This run uses the IHP SG13G2 PDK with a modified .lib file. The gates' delay, capacitance and power values were changed, so the results differ from those of the original IHP SG13G2. The other PDK files (.lef, .gds, wire RC) are unchanged.

<file path="config.mk">
export PLATFORM = ihp-sg13g2
export DESIGN_NAME = int_regfile_wr_port
export DESIGN_NICKNAME = d
export VERILOG_FILES = /design/src/rtl/int_regfile_wr_port.sv
export SDC_FILE = /design/constraint.sdc
export NUM_CORES = 2
export LEC_CHECK = 0
export BUFFER_PORTS_ARGS = -buffer_cell sg13g2_buf_2
export CORE_UTILIZATION = 42
export CTS_CLUSTER_SIZE = 7
export DETAILED_ROUTE_END_ITERATION = 8
export GPL_TIMING_DRIVEN = 0
export LIB_FILES = /design/modified/sg13g2_stdcell_typ_1p20V_25C.lib
export RECOVER_POWER = 25
export REMOVE_ABC_BUFFERS = 1
export SYNTH_ARGS = -nofsm -noshare
export SYNTH_HDL_FRONTEND = slang
export SYNTH_SLANG_ARGS = --single-unit
</file>
<file path="constraint.sdc">
create_clock -name clk -period 3.7 [get_ports clk]
set_clock_uncertainty 0.2 [all_clocks]
set_input_delay 0.74 -clock clk [delete_from_list [all_inputs] [get_ports clk]]
set_output_delay 0.74 -clock clk [all_outputs]
set_load 0.02 [all_outputs]
</file>
<file path="src/rtl/int_regfile_wr_port.sv">
// -----------------------------------------------------------------------------
// int_regfile_wr_port
// Integer register file (x0..x31) with its write-port arbiter. There is one
// write per cycle, shared between two sources:
//   - the core writeback path, which is fire-and-forget (no ack)
//   - multi-cycle units, which use a req/ack handshake
// The core has priority. If the core keeps a unit waiting for starve_limit
// cycles, the core is stalled for exactly one cycle and the unit is granted.
// The block also holds one pending bit per register. A launching multi-cycle
// op sets the bit, and the unit's writeback clears it.
//
// Ports
//   clk, rst                  clock; asynchronous active-low reset
//   core_wr_req/sel/data      core writeback (valid this cycle, no ack)
//   core_stall                registered; core must hold writeback/issue
//   unit_wr_req/sel/data      unit write request, held until acked
//   unit_wr_ack               combinational accept, commits at this posedge
//   pend_set_req/sel0/sel1    mark up to two destinations pending (0 = none)
//   rd_sel_a/b                read selects
//   rd_data_a/b, rd_pend_a/b  combinational read data and pending bits
// -----------------------------------------------------------------------------
module int_regfile_wr_port #(
    parameter int data_width    = 32,
    parameter int reg_sel_width = 5,
    parameter int starve_limit  = 4
) (
    input  logic                     clk,
    input  logic                     rst,
    input  logic                     core_wr_req,
    input  logic [reg_sel_width-1:0] core_wr_sel,
    input  logic [data_width-1:0]    core_wr_data,
    output logic                     core_stall,
    input  logic                     unit_wr_req,
    input  logic [reg_sel_width-1:0] unit_wr_sel,
    input  logic [data_width-1:0]    unit_wr_data,
    output logic                     unit_wr_ack,
    input  logic                     pend_set_req,
    input  logic [reg_sel_width-1:0] pend_set_sel0,
    input  logic [reg_sel_width-1:0] pend_set_sel1,
    input  logic [reg_sel_width-1:0] rd_sel_a,
    input  logic [reg_sel_width-1:0] rd_sel_b,
    output logic [data_width-1:0]    rd_data_a,
    output logic [data_width-1:0]    rd_data_b,
    output logic                     rd_pend_a,
    output logic                     rd_pend_b
);

    localparam int num_regs = 1 << reg_sel_width;
    localparam int cnt_w    = $clog2(starve_limit + 1);
    localparam logic [cnt_w-1:0] limit_c = cnt_w'(starve_limit);

    logic [data_width-1:0] regs_q [num_regs];
    logic [data_width-1:0] regs_d [num_regs];
    logic [num_regs-1:0]   pend_q, pend_d;
    logic [cnt_w-1:0]      starve_cnt_q, starve_cnt_d;
    logic                  core_stall_q, core_stall_d;

    logic                  unit_grant;
    logic                  unit_commit;
    logic                  core_commit;

    // During a stall cycle the core's request is ignored, so the unit is
    // granted even with core_wr_req high.
    assign unit_grant  = unit_wr_req && (!core_wr_req || core_stall_q);
    // Reset gates the ack at once. A requester never sees an accept for a
    // write that the reset is about to discard.
    assign unit_wr_ack = unit_grant && rst;
    assign unit_commit = unit_grant;
    // unit_grant with core_wr_req high implies core_stall_q. So the core
    // commit cannot collide with a unit commit.
    assign core_commit = core_wr_req && !core_stall_q;

    assign core_stall  = core_stall_q;

    always_comb begin
        // Starvation counter: counts only cycles where the unit waits.
        starve_cnt_d = starve_cnt_q;
        if (!unit_wr_req || unit_grant) begin
            starve_cnt_d = '0;
        end else if (starve_cnt_q < limit_c) begin
            starve_cnt_d = starve_cnt_q + 1'b1;
        end
        // The counter only reaches the limit while counting. It clears
        // during the stall cycle itself, so the stall lasts exactly one cycle.
        core_stall_d = (starve_cnt_d == limit_c);
    end

    always_comb begin
        regs_d = regs_q;
        if (unit_commit) begin
            regs_d[unit_wr_sel] = unit_wr_data;
        end else if (core_commit) begin
            regs_d[core_wr_sel] = core_wr_data;
        end
        // x0 is hardwired to zero. Writes to it are still acked above.
        regs_d[0] = '0;
    end

    always_comb begin
        pend_d = pend_q;
        if (unit_commit) begin
            pend_d[unit_wr_sel] = 1'b0;
        end
        // A set applied after the clear wins when both hit the same register.
        if (pend_set_req) begin
            if (pend_set_sel0 != '0) pend_d[pend_set_sel0] = 1'b1;
            if (pend_set_sel1 != '0) pend_d[pend_set_sel1] = 1'b1;
        end
        pend_d[0] = 1'b0;
    end

    always_ff @(posedge clk or negedge rst) begin
        if (!rst) begin
            for (int i = 0; i < num_regs; i++) begin
                regs_q[i] <= '0;
            end
            pend_q       <= '0;
            starve_cnt_q <= '0;
            core_stall_q <= 1'b0;
        end else begin
            regs_q       <= regs_d;
            pend_q       <= pend_d;
            starve_cnt_q <= starve_cnt_d;
            core_stall_q <= core_stall_d;
        end
    end

    // Reads have no bypass. A write is visible only after its commit edge.
    assign rd_data_a = regs_q[rd_sel_a];
    assign rd_data_b = regs_q[rd_sel_b];
    assign rd_pend_a = pend_q[rd_sel_a];
    assign rd_pend_b = pend_q[rd_sel_b];

endmodule
</file>
<file path="ihp-sg13g2_excerpts/config.mk">
# Some lines of ihp-sg13g2/config.mk
# The design's config.mk overrides what is set with ?=.
export DONT_USE_CELLS += \
sg13g2_lgcp_1 \
sg13g2_sighold \
sg13g2_slgcp_1 \
sg13g2_dfrbp_2
export CORE_MARGIN ?= 17.5
export PLACE_DENSITY ?= 0.65
export MIN_ROUTING_LAYER    ?= Metal2
export MAX_ROUTING_LAYER    ?= Metal5
</file>
<file path="ihp-sg13g2_excerpts/tech.lef">
# Some lines of ihp-sg13g2/lef/sg13g2_tech.lef
LAYER Metal2
  TYPE ROUTING ;
  DIRECTION VERTICAL ;
  PITCH 0.48 ;
  WIDTH 0.20 ;
END Metal2
LAYER Metal3
  TYPE ROUTING ;
  DIRECTION HORIZONTAL ;
  PITCH 0.42 ;
  WIDTH 0.20 ;
END Metal3
LAYER Metal4
  TYPE ROUTING ;
  DIRECTION VERTICAL ;
  PITCH 0.48 ;
  WIDTH 0.20 ;
END Metal4
LAYER Metal5
  TYPE ROUTING ;
  DIRECTION HORIZONTAL ;
  PITCH 0.42 ;
  WIDTH 0.20 ;
END Metal5
# Some lines of ihp-sg13g2/lef/sg13g2_stdcell.lef
SITE CoreSite
  CLASS CORE ;
  SIZE 0.48 BY 3.78 ;
END CoreSite
</file>
<file path="ihp-sg13g2_excerpts/setRC.tcl">
# Some lines of ihp-sg13g2/setRC.tcl
# kohm/um and pF/um, for estimates until the routed wires are extracted.
set_layer_rc -layer Metal2 -resistance 2.53519E-03 -capacitance 1.69121E-04
set_layer_rc -layer Metal3 -resistance 1.54329E-03 -capacitance 1.82832E-04
set_layer_rc -layer Metal4 -resistance 6.31424E-04 -capacitance 1.66454E-04
set_layer_rc -layer Metal5 -resistance 6.84051E-04 -capacitance 8.57431E-05
set_wire_rc -signal -resistance 2.07259E-03 -capacitance 1.73072E-04
set_wire_rc -clock -resistance 2.48603E-03 -capacitance 1.44812E-04
</file>
<file path="ihp-sg13g2_excerpts/modified/cells.lib">
/* Modified .lib (not the original IHP SG13G2 values) */
/* An excerpt, not the whole library; the values are the modified ones that the flow read. It holds,
   for a selection of cell families, the type with the most total area after synthesis. Some cells
   of the worst setup path after synthesis are included. Some of that path's arcs have their delay
   table, with only the index points near the path's slews and loads. Of an arc's conditions, only
   those that set its delay on the path are kept. Further tables are examples, with their first few
   index points only. Other cells, attributes and tables are omitted. */
/* /design/modified/sg13g2_stdcell_typ_1p20V_25C.lib (modified) */
library (sg13g2_stdcell_typ_1p20V_25C) {
  delay_model : table_lookup;
  capacitive_load_unit (1,pf);
  leakage_power_unit : "1pW";
  time_unit : "1ns";
  voltage_unit : "1V";
  nom_voltage : 1.2;
  power_lut_template (POWER_7x7ds1) {
    variable_1 : input_transition_time;
    variable_2 : total_output_net_capacitance;
  }
  lu_table_template (TIMING_DELAY_7x7ds1) {
    variable_1 : input_net_transition;
    variable_2 : total_output_net_capacitance;
  }
  power_lut_template (passive_POWER_7x1ds1) {
    variable_1 : input_transition_time;
  }
  cell (sg13g2_a221oi_1) {
    area : 14.5152;
    pin (Y) {
      direction : "output";
      function : "!((A1*A2)+(B1*B2)+C1)";
      timing () {
        related_pin : "A2";
        timing_sense : negative_unate;
        timing_type : combinational;
        when : "(A1 * B1 * !B2 * !C1)";
        cell_rise (TIMING_DELAY_7x7ds1) {
          index_1 ("0.0186, 0.0966");
          index_2 ("0.001, 0.0234");
          values ( \
            "0.145904, 0.391483", \
            "0.183132, 0.430258" \
          );
        }
      }
    }
    pin (A1) {
      direction : "input";
      capacitance : 0.00361919;
    }
    pin (A2) {
      direction : "input";
      capacitance : 0.00366301;
    }
    pin (B1) {
      direction : "input";
      capacitance : 0.00356793;
    }
    pin (B2) {
      direction : "input";
      capacitance : 0.00368512;
    }
    pin (C1) {
      direction : "input";
      capacitance : 0.0034842;
    }
  }
  cell (sg13g2_a22oi_1) {
    area : 10.8486;
    cell_leakage_power : 116.647;
    pin (Y) {
      direction : "output";
      function : "!((A1*A2)+(B1*B2))";
    }
    pin (A1) {
      direction : "input";
      capacitance : 0.0037864;
    }
    pin (A2) {
      direction : "input";
      capacitance : 0.00377674;
    }
    pin (B1) {
      direction : "input";
      capacitance : 0.0037062;
    }
    pin (B2) {
      direction : "input";
      capacitance : 0.00367878;
    }
  }
  cell (sg13g2_and2_1) {
    area : 9.072;
    cell_leakage_power : 228.433;
    pin (X) {
      direction : "output";
      function : "(A*B)";
      timing () {
        related_pin : "A";
        timing_sense : positive_unate;
        timing_type : combinational;
        cell_rise (TIMING_DELAY_7x7ds1) {
          index_1 ("0.0186, 0.0966");
          index_2 ("0.001, 0.0234, 0.039");
          values ( \
            "0.0709383, 0.144538, 0.1913", \
            "0.105381, 0.180022, 0.226703" \
          );
        }
      }
    }
    pin (A) {
      direction : "input";
      capacitance : 0.00266969;
    }
    pin (B) {
      direction : "input";
      capacitance : 0.00266293;
    }
  }
  cell (sg13g2_buf_2) {
    area : 9.072;
    pin (X) {
      direction : "output";
      function : "A";
      timing () {
        related_pin : "A";
        timing_sense : positive_unate;
        timing_type : combinational;
        cell_rise (TIMING_DELAY_7x7ds1) {
          index_1 ("0.0186, 0.0966, 0.174, 0.3294");
          index_2 ("0.078, 0.1296");
          values ( \
            "0.186964, 0.26611", \
            "0.229284, 0.308375", \
            "0.257634, 0.336823", \
            "0.300067, 0.378795" \
          );
        }
      }
    }
    pin (A) {
      direction : "input";
      capacitance : 0.00256687;
    }
  }
  cell (sg13g2_buf_4) {
    area : 14.5152;
    cell_leakage_power : 512.778;
    pin (X) {
      direction : "output";
      function : "A";
    }
    pin (A) {
      direction : "input";
      capacitance : 0.00362811;
    }
  }
  cell (sg13g2_buf_8) {
    area : 23.5872;
    pin (X) {
      direction : "output";
      function : "A";
      timing () {
        related_pin : "A";
        timing_sense : positive_unate;
        timing_type : combinational;
        cell_rise (TIMING_DELAY_7x7ds1) {
          index_1 ("0.0186, 0.0966, 0.174");
          index_2 ("0.001, 0.1872");
          values ( \
            "0.0614574, 0.141582", \
            "0.103046, 0.184465", \
            "0.130104, 0.213682" \
          );
        }
      }
    }
    pin (A) {
      direction : "input";
      capacitance : 0.00839446;
    }
  }
  cell (sg13g2_dfrbpq_1) {
    area : 48.9888;
    cell_leakage_power : 893.403;
    pin (Q) {
      direction : "output";
      function : "IQ";
      timing () {
        related_pin : "CLK";
        timing_sense : non_unate;
        timing_type : rising_edge;
        cell_rise (TIMING_DELAY_7x7ds1) {
          index_1 ("0.0186, 0.0966");
          index_2 ("0.001, 0.0234");
          values ( \
            "0.190701, 0.270298", \
            "0.236537, 0.316836" \
          );
        }
      }
    }
    pin (CLK) {
      direction : "input";
      capacitance : 0.00310204;
      internal_power () {
        rise_power (passive_POWER_7x1ds1) {
          index_1 ("0.0186, 0.0966, 0.174");
          values ( \
            "0.00972118, 0.00938124, 0.00940447" \
          );
        }
      }
    }
    pin (D) {
      direction : "input";
      capacitance : 0.00158997;
    }
    pin (RESET_B) {
      direction : "input";
      capacitance : 0.00569706;
    }
    ff (IQ,IQN) {
      clear : "RESET_B'";
      clocked_on : "CLK";
      next_state : "D";
    }
  }
  cell (sg13g2_inv_1) {
    area : 5.4432;
    cell_leakage_power : 58.593;
    pin (Y) {
      direction : "output";
      function : "!(A)";
      timing () {
        related_pin : "A";
        timing_sense : negative_unate;
        timing_type : combinational;
        cell_rise (TIMING_DELAY_7x7ds1) {
          index_1 ("0.0186, 0.0966, 0.174");
          index_2 ("0.001, 0.0234, 0.039");
          values ( \
            "0.0197421, 0.081501, 0.123012", \
            "0.0382401, 0.122284, 0.165448", \
            "0.0474809, 0.154589, 0.202788" \
          );
        }
      }
    }
    pin (A) {
      direction : "input";
      capacitance : 0.00375636;
    }
  }
  cell (sg13g2_mux2_1) {
    area : 18.144;
    cell_leakage_power : 443.41;
    pin (X) {
      direction : "output";
      function : "(!S*A0)+(S*A1)";
      internal_power () {
        related_pin : "S";
        rise_power (POWER_7x7ds1) {
          index_1 ("0.0186, 0.0966, 0.174");
          index_2 ("0.001, 0.0234, 0.039");
          values ( \
            "0.00571837, 0.00595814, 0.00597547", \
            "0.00566082, 0.00588844, 0.00592523", \
            "0.00564116, 0.00582418, 0.00586299" \
          );
        }
      }
    }
    pin (A0) {
      direction : "input";
      capacitance : 0.00392058;
    }
    pin (A1) {
      direction : "input";
      capacitance : 0.0040673;
    }
    pin (S) {
      direction : "input";
      capacitance : 0.00712094;
    }
  }
  cell (sg13g2_mux4_1) {
    area : 38.1024;
    pin (X) {
      direction : "output";
      function : "(A0*(!S0*!S1))+(A1*(S0*!S1))+(A2*(!S0*S1))+(A3*(S0*S1))";
      timing () {
        related_pin : "S0";
        timing_sense : negative_unate;
        timing_type : combinational;
        when : "(A2 * !A3 * S1)";
        cell_fall (TIMING_DELAY_7x7ds1) {
          index_1 ("0.0966, 0.174, 0.3294");
          index_2 ("0.001, 0.0234");
          values ( \
            "0.250838, 0.337297", \
            "0.277863, 0.364228", \
            "0.317627, 0.403788" \
          );
        }
      }
    }
    pin (A0) {
      direction : "input";
      capacitance : 0.00392318;
    }
    pin (A1) {
      direction : "input";
      capacitance : 0.00389123;
    }
    pin (A2) {
      direction : "input";
      capacitance : 0.00392128;
    }
    pin (A3) {
      direction : "input";
      capacitance : 0.00400836;
    }
    pin (S0) {
      direction : "input";
      capacitance : 0.0116308;
    }
    pin (S1) {
      direction : "input";
      capacitance : 0.00707545;
    }
  }
  cell (sg13g2_nand3_1) {
    area : 9.072;
    cell_leakage_power : 70.6197;
    pin (Y) {
      direction : "output";
      function : "!(A*B*C)";
      timing () {
        related_pin : "C";
        timing_sense : negative_unate;
        timing_type : combinational;
        cell_fall (TIMING_DELAY_7x7ds1) {
          index_1 ("0.0966, 0.174");
          index_2 ("0.001, 0.0234");
          values ( \
            "0.103616, 0.279704", \
            "0.124861, 0.312729" \
          );
        }
      }
    }
    pin (A) {
      direction : "input";
      capacitance : 0.00357091;
    }
    pin (B) {
      direction : "input";
      capacitance : 0.00373177;
    }
    pin (C) {
      direction : "input";
      capacitance : 0.00369417;
    }
  }
  cell (sg13g2_nor2_1) {
    area : 7.2576;
    cell_leakage_power : 104.484;
    pin (Y) {
      direction : "output";
      function : "!(A+B)";
      timing () {
        related_pin : "A";
        timing_sense : negative_unate;
        timing_type : combinational;
        cell_rise (TIMING_DELAY_7x7ds1) {
          index_1 ("0.0186, 0.0966");
          index_2 ("0.001, 0.0234");
          values ( \
            "0.0574686, 0.236896", \
            "0.0898865, 0.279535" \
          );
        }
      }
    }
    pin (A) {
      direction : "input";
      capacitance : 0.0031319;
    }
    pin (B) {
      direction : "input";
      capacitance : 0.00300663;
    }
  }
  cell (sg13g2_o21ai_1) {
    area : 9.072;
    cell_leakage_power : 127.906;
    pin (Y) {
      direction : "output";
      function : "!((A1+A2)*B1)";
      timing () {
        related_pin : "A1";
        timing_sense : negative_unate;
        timing_type : combinational;
        cell_rise (TIMING_DELAY_7x7ds1) {
          index_1 ("0.0186, 0.0966, 0.174");
          index_2 ("0.001, 0.0234");
          values ( \
            "0.107615, 0.360039", \
            "0.153511, 0.412212", \
            "0.183353, 0.456862" \
          );
        }
      }
      internal_power () {
        related_pin : "B1";
        rise_power (POWER_7x7ds1) {
          index_1 ("0.0186, 0.0966");
          index_2 ("0.001, 0.0234, 0.039");
          values ( \
            "0.00146722, 0.00191215, 0.00190555", \
            "0.00133435, 0.00170767, 0.00174143" \
          );
        }
      }
    }
    pin (A1) {
      direction : "input";
      capacitance : 0.00397843;
    }
    pin (A2) {
      direction : "input";
      capacitance : 0.00394191;
    }
    pin (B1) {
      direction : "input";
      capacitance : 0.00378736;
    }
  }
  cell (sg13g2_or2_1) {
    area : 9.072;
    cell_leakage_power : 120.64;
    pin (X) {
      direction : "output";
      function : "(A+B)";
      timing () {
        related_pin : "A";
        timing_sense : positive_unate;
        timing_type : combinational;
        cell_rise (TIMING_DELAY_7x7ds1) {
          index_1 ("0.0186, 0.0966, 0.174");
          index_2 ("0.001, 0.0234");
          values ( \
            "0.0868047, 0.188405", \
            "0.144037, 0.246443", \
            "0.180945, 0.284691" \
          );
        }
      }
    }
    pin (A) {
      direction : "input";
      capacitance : 0.00348094;
    }
    pin (B) {
      direction : "input";
      capacitance : 0.00323894;
    }
  }
  cell (sg13g2_xnor2_1) {
    area : 14.5152;
    cell_leakage_power : 216.191;
    pin (Y) {
      direction : "output";
      function : "!(A^B)";
      timing () {
        related_pin : "A";
        timing_sense : non_unate;
        timing_type : combinational;
        cell_rise (TIMING_DELAY_7x7ds1) {
          index_1 ("0.0186, 0.0966, 0.174");
          index_2 ("0.001, 0.0234, 0.039");
          values ( \
            "0.0576599, 0.1976, 0.292928", \
            "0.0868541, 0.231698, 0.327412", \
            "0.10499, 0.261149, 0.35769" \
          );
        }
      }
    }
    pin (A) {
      direction : "input";
      capacitance : 0.0062964;
    }
    pin (B) {
      direction : "input";
      capacitance : 0.00569891;
    }
  }
}
</file>
(results with the modified .lib)
# == After elaboration in Yosys (flattened, before gate mapping) ==
# Cells that the tools add are included.
# totals
latchBits,0
rom_bits,0
inputBits,99
ram_bits,0
word_cells,106
register_bits,1027
memories,0
# classes
n_reduce_logical,16
bitwise,8
shifts,0
order_cmp,15
eq_ne,1
n_div,0
n_mux,31
mul,0
add_sub_neg,1
# op_table
operator,n
$bwmux W1024,2
$mux W992,2
$mux W32,11
$bmux W32 S5,2
$demux W32 S5,2
$or A32 B32 Y32,2
$and A32 B32 Y32,1
$not A32 Y32,1
$lt A5 B6 Y1 const B,5
$ge A6 B6 Y1 const B,4
$not A5 Y6,4
$demux W1 S5,3
$ge A5 B1 Y1 const B,3
$lt A6 B1 Y1 const B,2
$bmux W1 S5,2
$reduce_bool A5 Y1,2
$logic_and A1 B1 Y1,8
$mux W3,2
$mux W1,5
$add A3 B1 Y3 const B,1
$eq A3 B3 Y1 const B,1
$logic_not A1 Y1,3
$lt A3 B3 Y1 const B,1
$logic_or A1 B1 Y1,2
$reduce_bool A2 Y1,1

# == Depth between registers and ports, before layout ==
# depth
depth_word,13
mapped_depth,12

# == Least setup slack after synthesis ==
# Ideal clock, no wire load.
# synth_path
path_kind,input port to output port
start,input rd_sel_b[2]
end,output rd_data_b[0]
cell_stages,7
path_slack_ps,501
t_arrival_ps,2259
t_required_ps,2760
cell_sequence,buf_4 > buf_8 > buf_2 > buf_2 > mux4_1 > a221oi_1 > nand3_1
# synth_via
elab_chain_cells,4
# synth_lines
item,line,text
from (decl),41,"input logic [reg_sel_width-1:0] rd_sel_b,"
$not A5 Y6 (implied by the code),130,assign rd_data_b = regs_q[rd_sel_b];
$bmux W32 S5,130,
$mux W32 (implied by the code) (2 in series),130,
to (decl),43,"output logic [data_width-1:0] rd_data_b,"
# Every way passes these cells. The select of a mux whose other input is x is not followed.

# == Final worst setup path ==
# layout_path
start,input unit_wr_req
end,register regs_q[923] (netlist name)
# layout_via
elab_chain_cells,2
word_cells_on_any_way,3
classes_between,mux: 1; reduce/logical: 2
# layout_lines
item,line,text
from (decl),33,"input logic unit_wr_req,"
$logic_and A1 B1 Y1 *,64,assign unit_grant = unit_wr_req && (!core_wr_req || core_stall_q);
$mux W992 or $reduce_bool A2 Y1 (tied branches),n/a,
to (signal assigned),121,regs_q <= regs_d;
to (decl),52,logic [data_width-1:0] regs_q [num_regs];
# Mark *: on every way between the ends. The rest lies on a longest branch, timed or not.
# A chain may end at the register's enable or synchronous reset.

# == Cells and area after synthesis, for the excerpt's cell types ==
# synth_cell_usage
cell_type,n,area_um2
dfrbpq_1,1027,50311.5
mux2_1,957,17363.8
mux4_1,375,14288.4
o21ai_1,1121,10169.7
nand3_1,689,6250.6
buf_4,350,5080.3
a22oi_1,406,4404.5
buf_2,355,3220.6
buf_8,134,3160.7
nor2_1,255,1850.7
a221oi_1,91,1320.9
and2_1,84,762.0
inv_1,38,206.8
or2_1,21,190.5
xnor2_1,1,14.5
types not in the excerpt (22),1060,9502.0
total,6964,128097.6

# == Worst setup path after synthesis, arc by arc ==
# Ideal clock, no wire load.
# synth_launch
path_kind,input port to output port
port_arrival_ns,0.7400
# synth_arcs
cell_type,pins,edge_in_out,input_transition_ns,fanout,output_load_pF,cell_delay_ns,out_arrival_ns
buf_4,A -> X,rise -> rise,0.0000,7,0.0286,0.0917,0.8317
buf_8,A -> X,rise -> rise,0.0492,9,0.0361,0.0929,0.9246
buf_2,A -> X,rise -> rise,0.0358,8,0.0896,0.2140,1.1387
buf_2,A -> X,rise -> rise,0.2095,9,0.1248,0.3390,1.4776
mux4_1,S0 -> X,rise -> fall,0.2884,1,0.0036,0.3172,1.7948
a221oi_1,A2 -> Y,fall -> rise,0.0483,1,0.0038,0.1913,1.9861
nand3_1,C -> Y,rise -> fall,0.1460,1,0.0200,0.2729,2.2590
# synth_capture
t_arrival_ns,2.2590
t_required_ns,2.7600
path_slack_ns,0.5010

(results with the modified .lib)
==> results.tsv <==
stage	metric	value	unit
outcome	outcome	finished with violations	
outcome	violated checks	max-fanout violations, negative setup slack	
floorplanning	core area	303000	sq um
flow_run	Max-Cap Viols	0	
setup_path	Critical Path AT	4.10	ns
power_and_ir_drop	Comb power frac	0.120	
synth	Synth area leader	dfrbpq_1	
final_layout	fin nets	7965	
setup_path	type of origin of the critical path	input pin	
setup_path	Crit-path slowest cell	buf_1	
floorplanning	Die Ht	587	microns
min_path	Hold Crit Class	flip-flop to flip-flop	
timing	Final Cycle Share	1.07	
power_and_ir_drop	Cell Pwr Density	179	nW/um^2
drt	Antenna Nets Post-Route	0	
setup_path	critical path class	input pin to flip-flop	
synth	Synth Instances	6964	
timing	RSZ-0062 raised after global routing	yes	
placed_design	I/O Buffers	166	
setup_path	worst path cell trace	buf_2 > buf_2 > buf_1 > nor2_1 > buf_1 > buf_1 > buf_1 > a21oi_1 > buf_2 > buf_1 > mux2_1	
drt	Starting DRT DRC Count	11800	
drt	Avg Vias per Cell	9.41	
global_routing	grt total ovfl	0	
floorplanning	area of the die	345000	sq um
global_routing	first-pass GRT wire length	711000	microns
synth	Syn Area/Cell	18.4	sq um
final_layout	fill count	16700	
timing	Final Hold Vio Count	0	
placed_design	Inst Count DP	7567	
timing	Rel. slew slack	0.662	
drt	post-DR wirelength/cell	69.6	microns
synth	Seq/Total Area, Yosys	0.393	
power_and_ir_drop	Int Pwr	0.0188	W
clocking	worst-skew pair later-pin latency	0.48	ns
setup_path	cell mode on critical path	buf_1	
timing	Final min period	3.97	ns
timing	worst setup margin	-0.274	ns
global_routing	initial antenna violation count	8	
clocking	CTS tree	done	
global_routing	largest net degree at the start of global routing	17	
setup_path	r2r setup slk	0	ns
synth	synth top area cells	dfrbpq_1, mux2_1, mux4_1, o21ai_1, nand3_1	
timing	Final Setup Violations	302	
floorplanning	row count	145	
setup_path	max incr delay on CP	0.51	ns
final_layout	share of cells above drive strength 1	0.122	
floorplanning	IO Pins	167	
synth	Cell Area, Synth	128000	sq um
clocking	H-tree depth	5	
power_and_ir_drop	sw frac	0.261	
clocking	CTS Hold Buffers Added	0	
drt	Detailed Routing Iterations Pass 1	7	
placed_design	Post-Place Worst Slack	-3.65	ns
placed_design	post-detail-place hpwl	401000	microns
power_and_ir_drop	Pleak	14600	nW
setup_path	Max FO, Critical Path	8	
timing	Least-Margin Pin Slew	0.847	ns
global_routing	number of global-route vias before repair	66100	
synth	count of different cell masters after synthesis	37	
drt	Routed WL	549000	microns
floorplanning	die width	587	microns
power_and_ir_drop	Clk pwr share	0.340	
drt	vias	74200	
synth	Synth Flop Type	dfrbpq_1	
timing	max-fanout violation count	3	
synth	Yosys warnings	1	
power_and_ir_drop	P_sw	0.00665	W
timing	Sum Neg Setup Slack	-34.96	ns
power_and_ir_drop	sequential share of power	0.540	
drt	drt drc	0	
synth	Seq cells post-synth	1027	
power_and_ir_drop	Final Power	0.0255	W
clocking	Sink Count	1027	
placed_design	routability congestion estimate	0.463	
clocking	Clock transition at path regs	0.03	ns
timing	max-slew violation count	0	
floorplanning	Well Taps	0	
final_layout	Util after Layout	0.471	
clocking	CTS buffer count	196	
timing	Achievable Freq	252	MHz
power_and_ir_drop	Max IR drop VDD	0.00748	V
final_layout	Layout area overhead	11.2	%
setup_path	Worst setup EP type	flip-flop	
setup_path	Critical Path RT	3.83	ns
clocking	clk root buf	buf_16	
final_layout	final non-filler cell total	7888	
global_routing	total track usage	0.196	
synth	share of the synthesized area in the top cell type	0.393	
floorplanning	Initial Util	0.423	
clocking	clock tree buffer depth	4	
[cells by family (layout without fill, tap and decap cells)]
| logic type | count (synthesis) | after routing | share of synthesized area |
|---|---|---|---|
| compound gates | 1771 | 1771 | 0.138 |
| simple gates | 1730 | 1730 | 0.116 |
| mux | 1332 | 1332 | 0.247 |
| buf+inv | 1103 | 2017 | 0.107 |
| flops | 1027 | 1027 | 0.393 |
| xor+xnor | 1 | 1 | 0.000113 |
| other cells | 0 | 10 | 0 |
[Yosys cell counts, types with 50 or more instances]
library cell / n
nand3_1: 689
a221oi_1: 91
o21ai_1: 1121
nor2_1: 255
a22oi_1: 406
and2_1: 84
mux4_1: 375
buf_4: 350
nand2_1: 396
buf_8: 134
dfrbpq_1: 1027
nand2b_1: 108
mux2_1: 957
a21oi_1: 50
a21o_1: 98
buf_1: 217
nor3_1: 64
buf_2: 355
[metrics by stage]
stage / hold slack (ns) / area [sq um]
final: 0.186 / 142000
after floorplan: 0.149 / 115000
after global placement: 0.165 / 116000
after detailed placement: 0.179 / 127000
after global routing: 0.209 / 142000
after CTS: 0.187 / 141000
[power groups by stage]
stage | Clock [W] | Combinational, W | Sequential, W
6_report | 0.00867 | 0.00305 | 0.0138
5_1_grt | 0.00884 | 0.00308 | 0.0138
4_1_cts | 0.00840 | 0.00285 | 0.0138
3_5_place_dp | 0 | 0.00273 | 0.0139
3_3_place_gp | 0 | 0.00316 | 0.0145
2_1_floorplan | 0 | 0.00113 | 0.0138
[registers in the layout, summed over array words and instances (netlist names)]
register and count:
regs_q 992, core_stall 1, pend_q 31, starve_cnt_q 3
[final timing paths]
kind	startpoint	endpoint	depth (start not counted)
worst max-delay path	unit_wr_req	regs_q[923]	11
max in group asynchronous	rst	regs_q[670]	7
worst max register to register	core_stall	regs_q[663]	14
min in group asynchronous	rst	regs_q[83]	4
worst min register to register	starve_cnt_q[2]	starve_cnt_q[2]	2
worst min-delay path	starve_cnt_q[2]	starve_cnt_q[2]	2
[critical path, delay by kind of cell]
family                 cells  cell delay [ns]
buffers and inverters      8             2.56
multiplexers               1             0.29
AND/OR/NAND/NOR            1             0.19
AO/OA/AOI/OAI              1             0.28
[repair_timing]
item | 4_1_cts | 5_1_grt
endpoints found under the setup margin | 1090 | 529
resized for setup | 837 | 139
setup buffers | 84 | 35
pin swaps | 69 | 46
[cell usage in the layout (no fill, tap or decap), drive strengths merged]
cell type	instances
nor2	261
and3	7
a22oi	406
o21ai	1121
a221oi	91
or4	10
nor3	70
nor4	12
and2	84
inv	39
a21o	98
mux4	375
a21oi	55
nor2b	33
nand3b	8
antennanp	10
buf	1978
dfrbpq	1027
mux2	957
or3	12
or2	22
xnor2	1
nand4	13
nand2b	111
nand3	689
nand2	398
[area by class of cell]
cell class	count	area [sq um]	area share
Multi-Input combinational cell	4834	64400	0.452
Sequential cell	1027	50300	0.353
Timing Repair Buffer	1769	17900	0.126
Clock buffer	209	9480	0.0666
Inverter	38	216	0.00152
Antenna cell	10	54.4	0.000382
Clock inverter	1	7.26	0.0000510
[routing by layer]
metal / GRT usage / vias up / routed length, microns
Metal1: - / 28600 / -
Metal2: 0.385 / 34700 / 185000
Metal3: 0.309 / 9093 / 229000
Metal4: 0.0889 / 1824 / 113000
Metal5: 0.0135 / - / 22100
(Power assumes the default switching activity.)
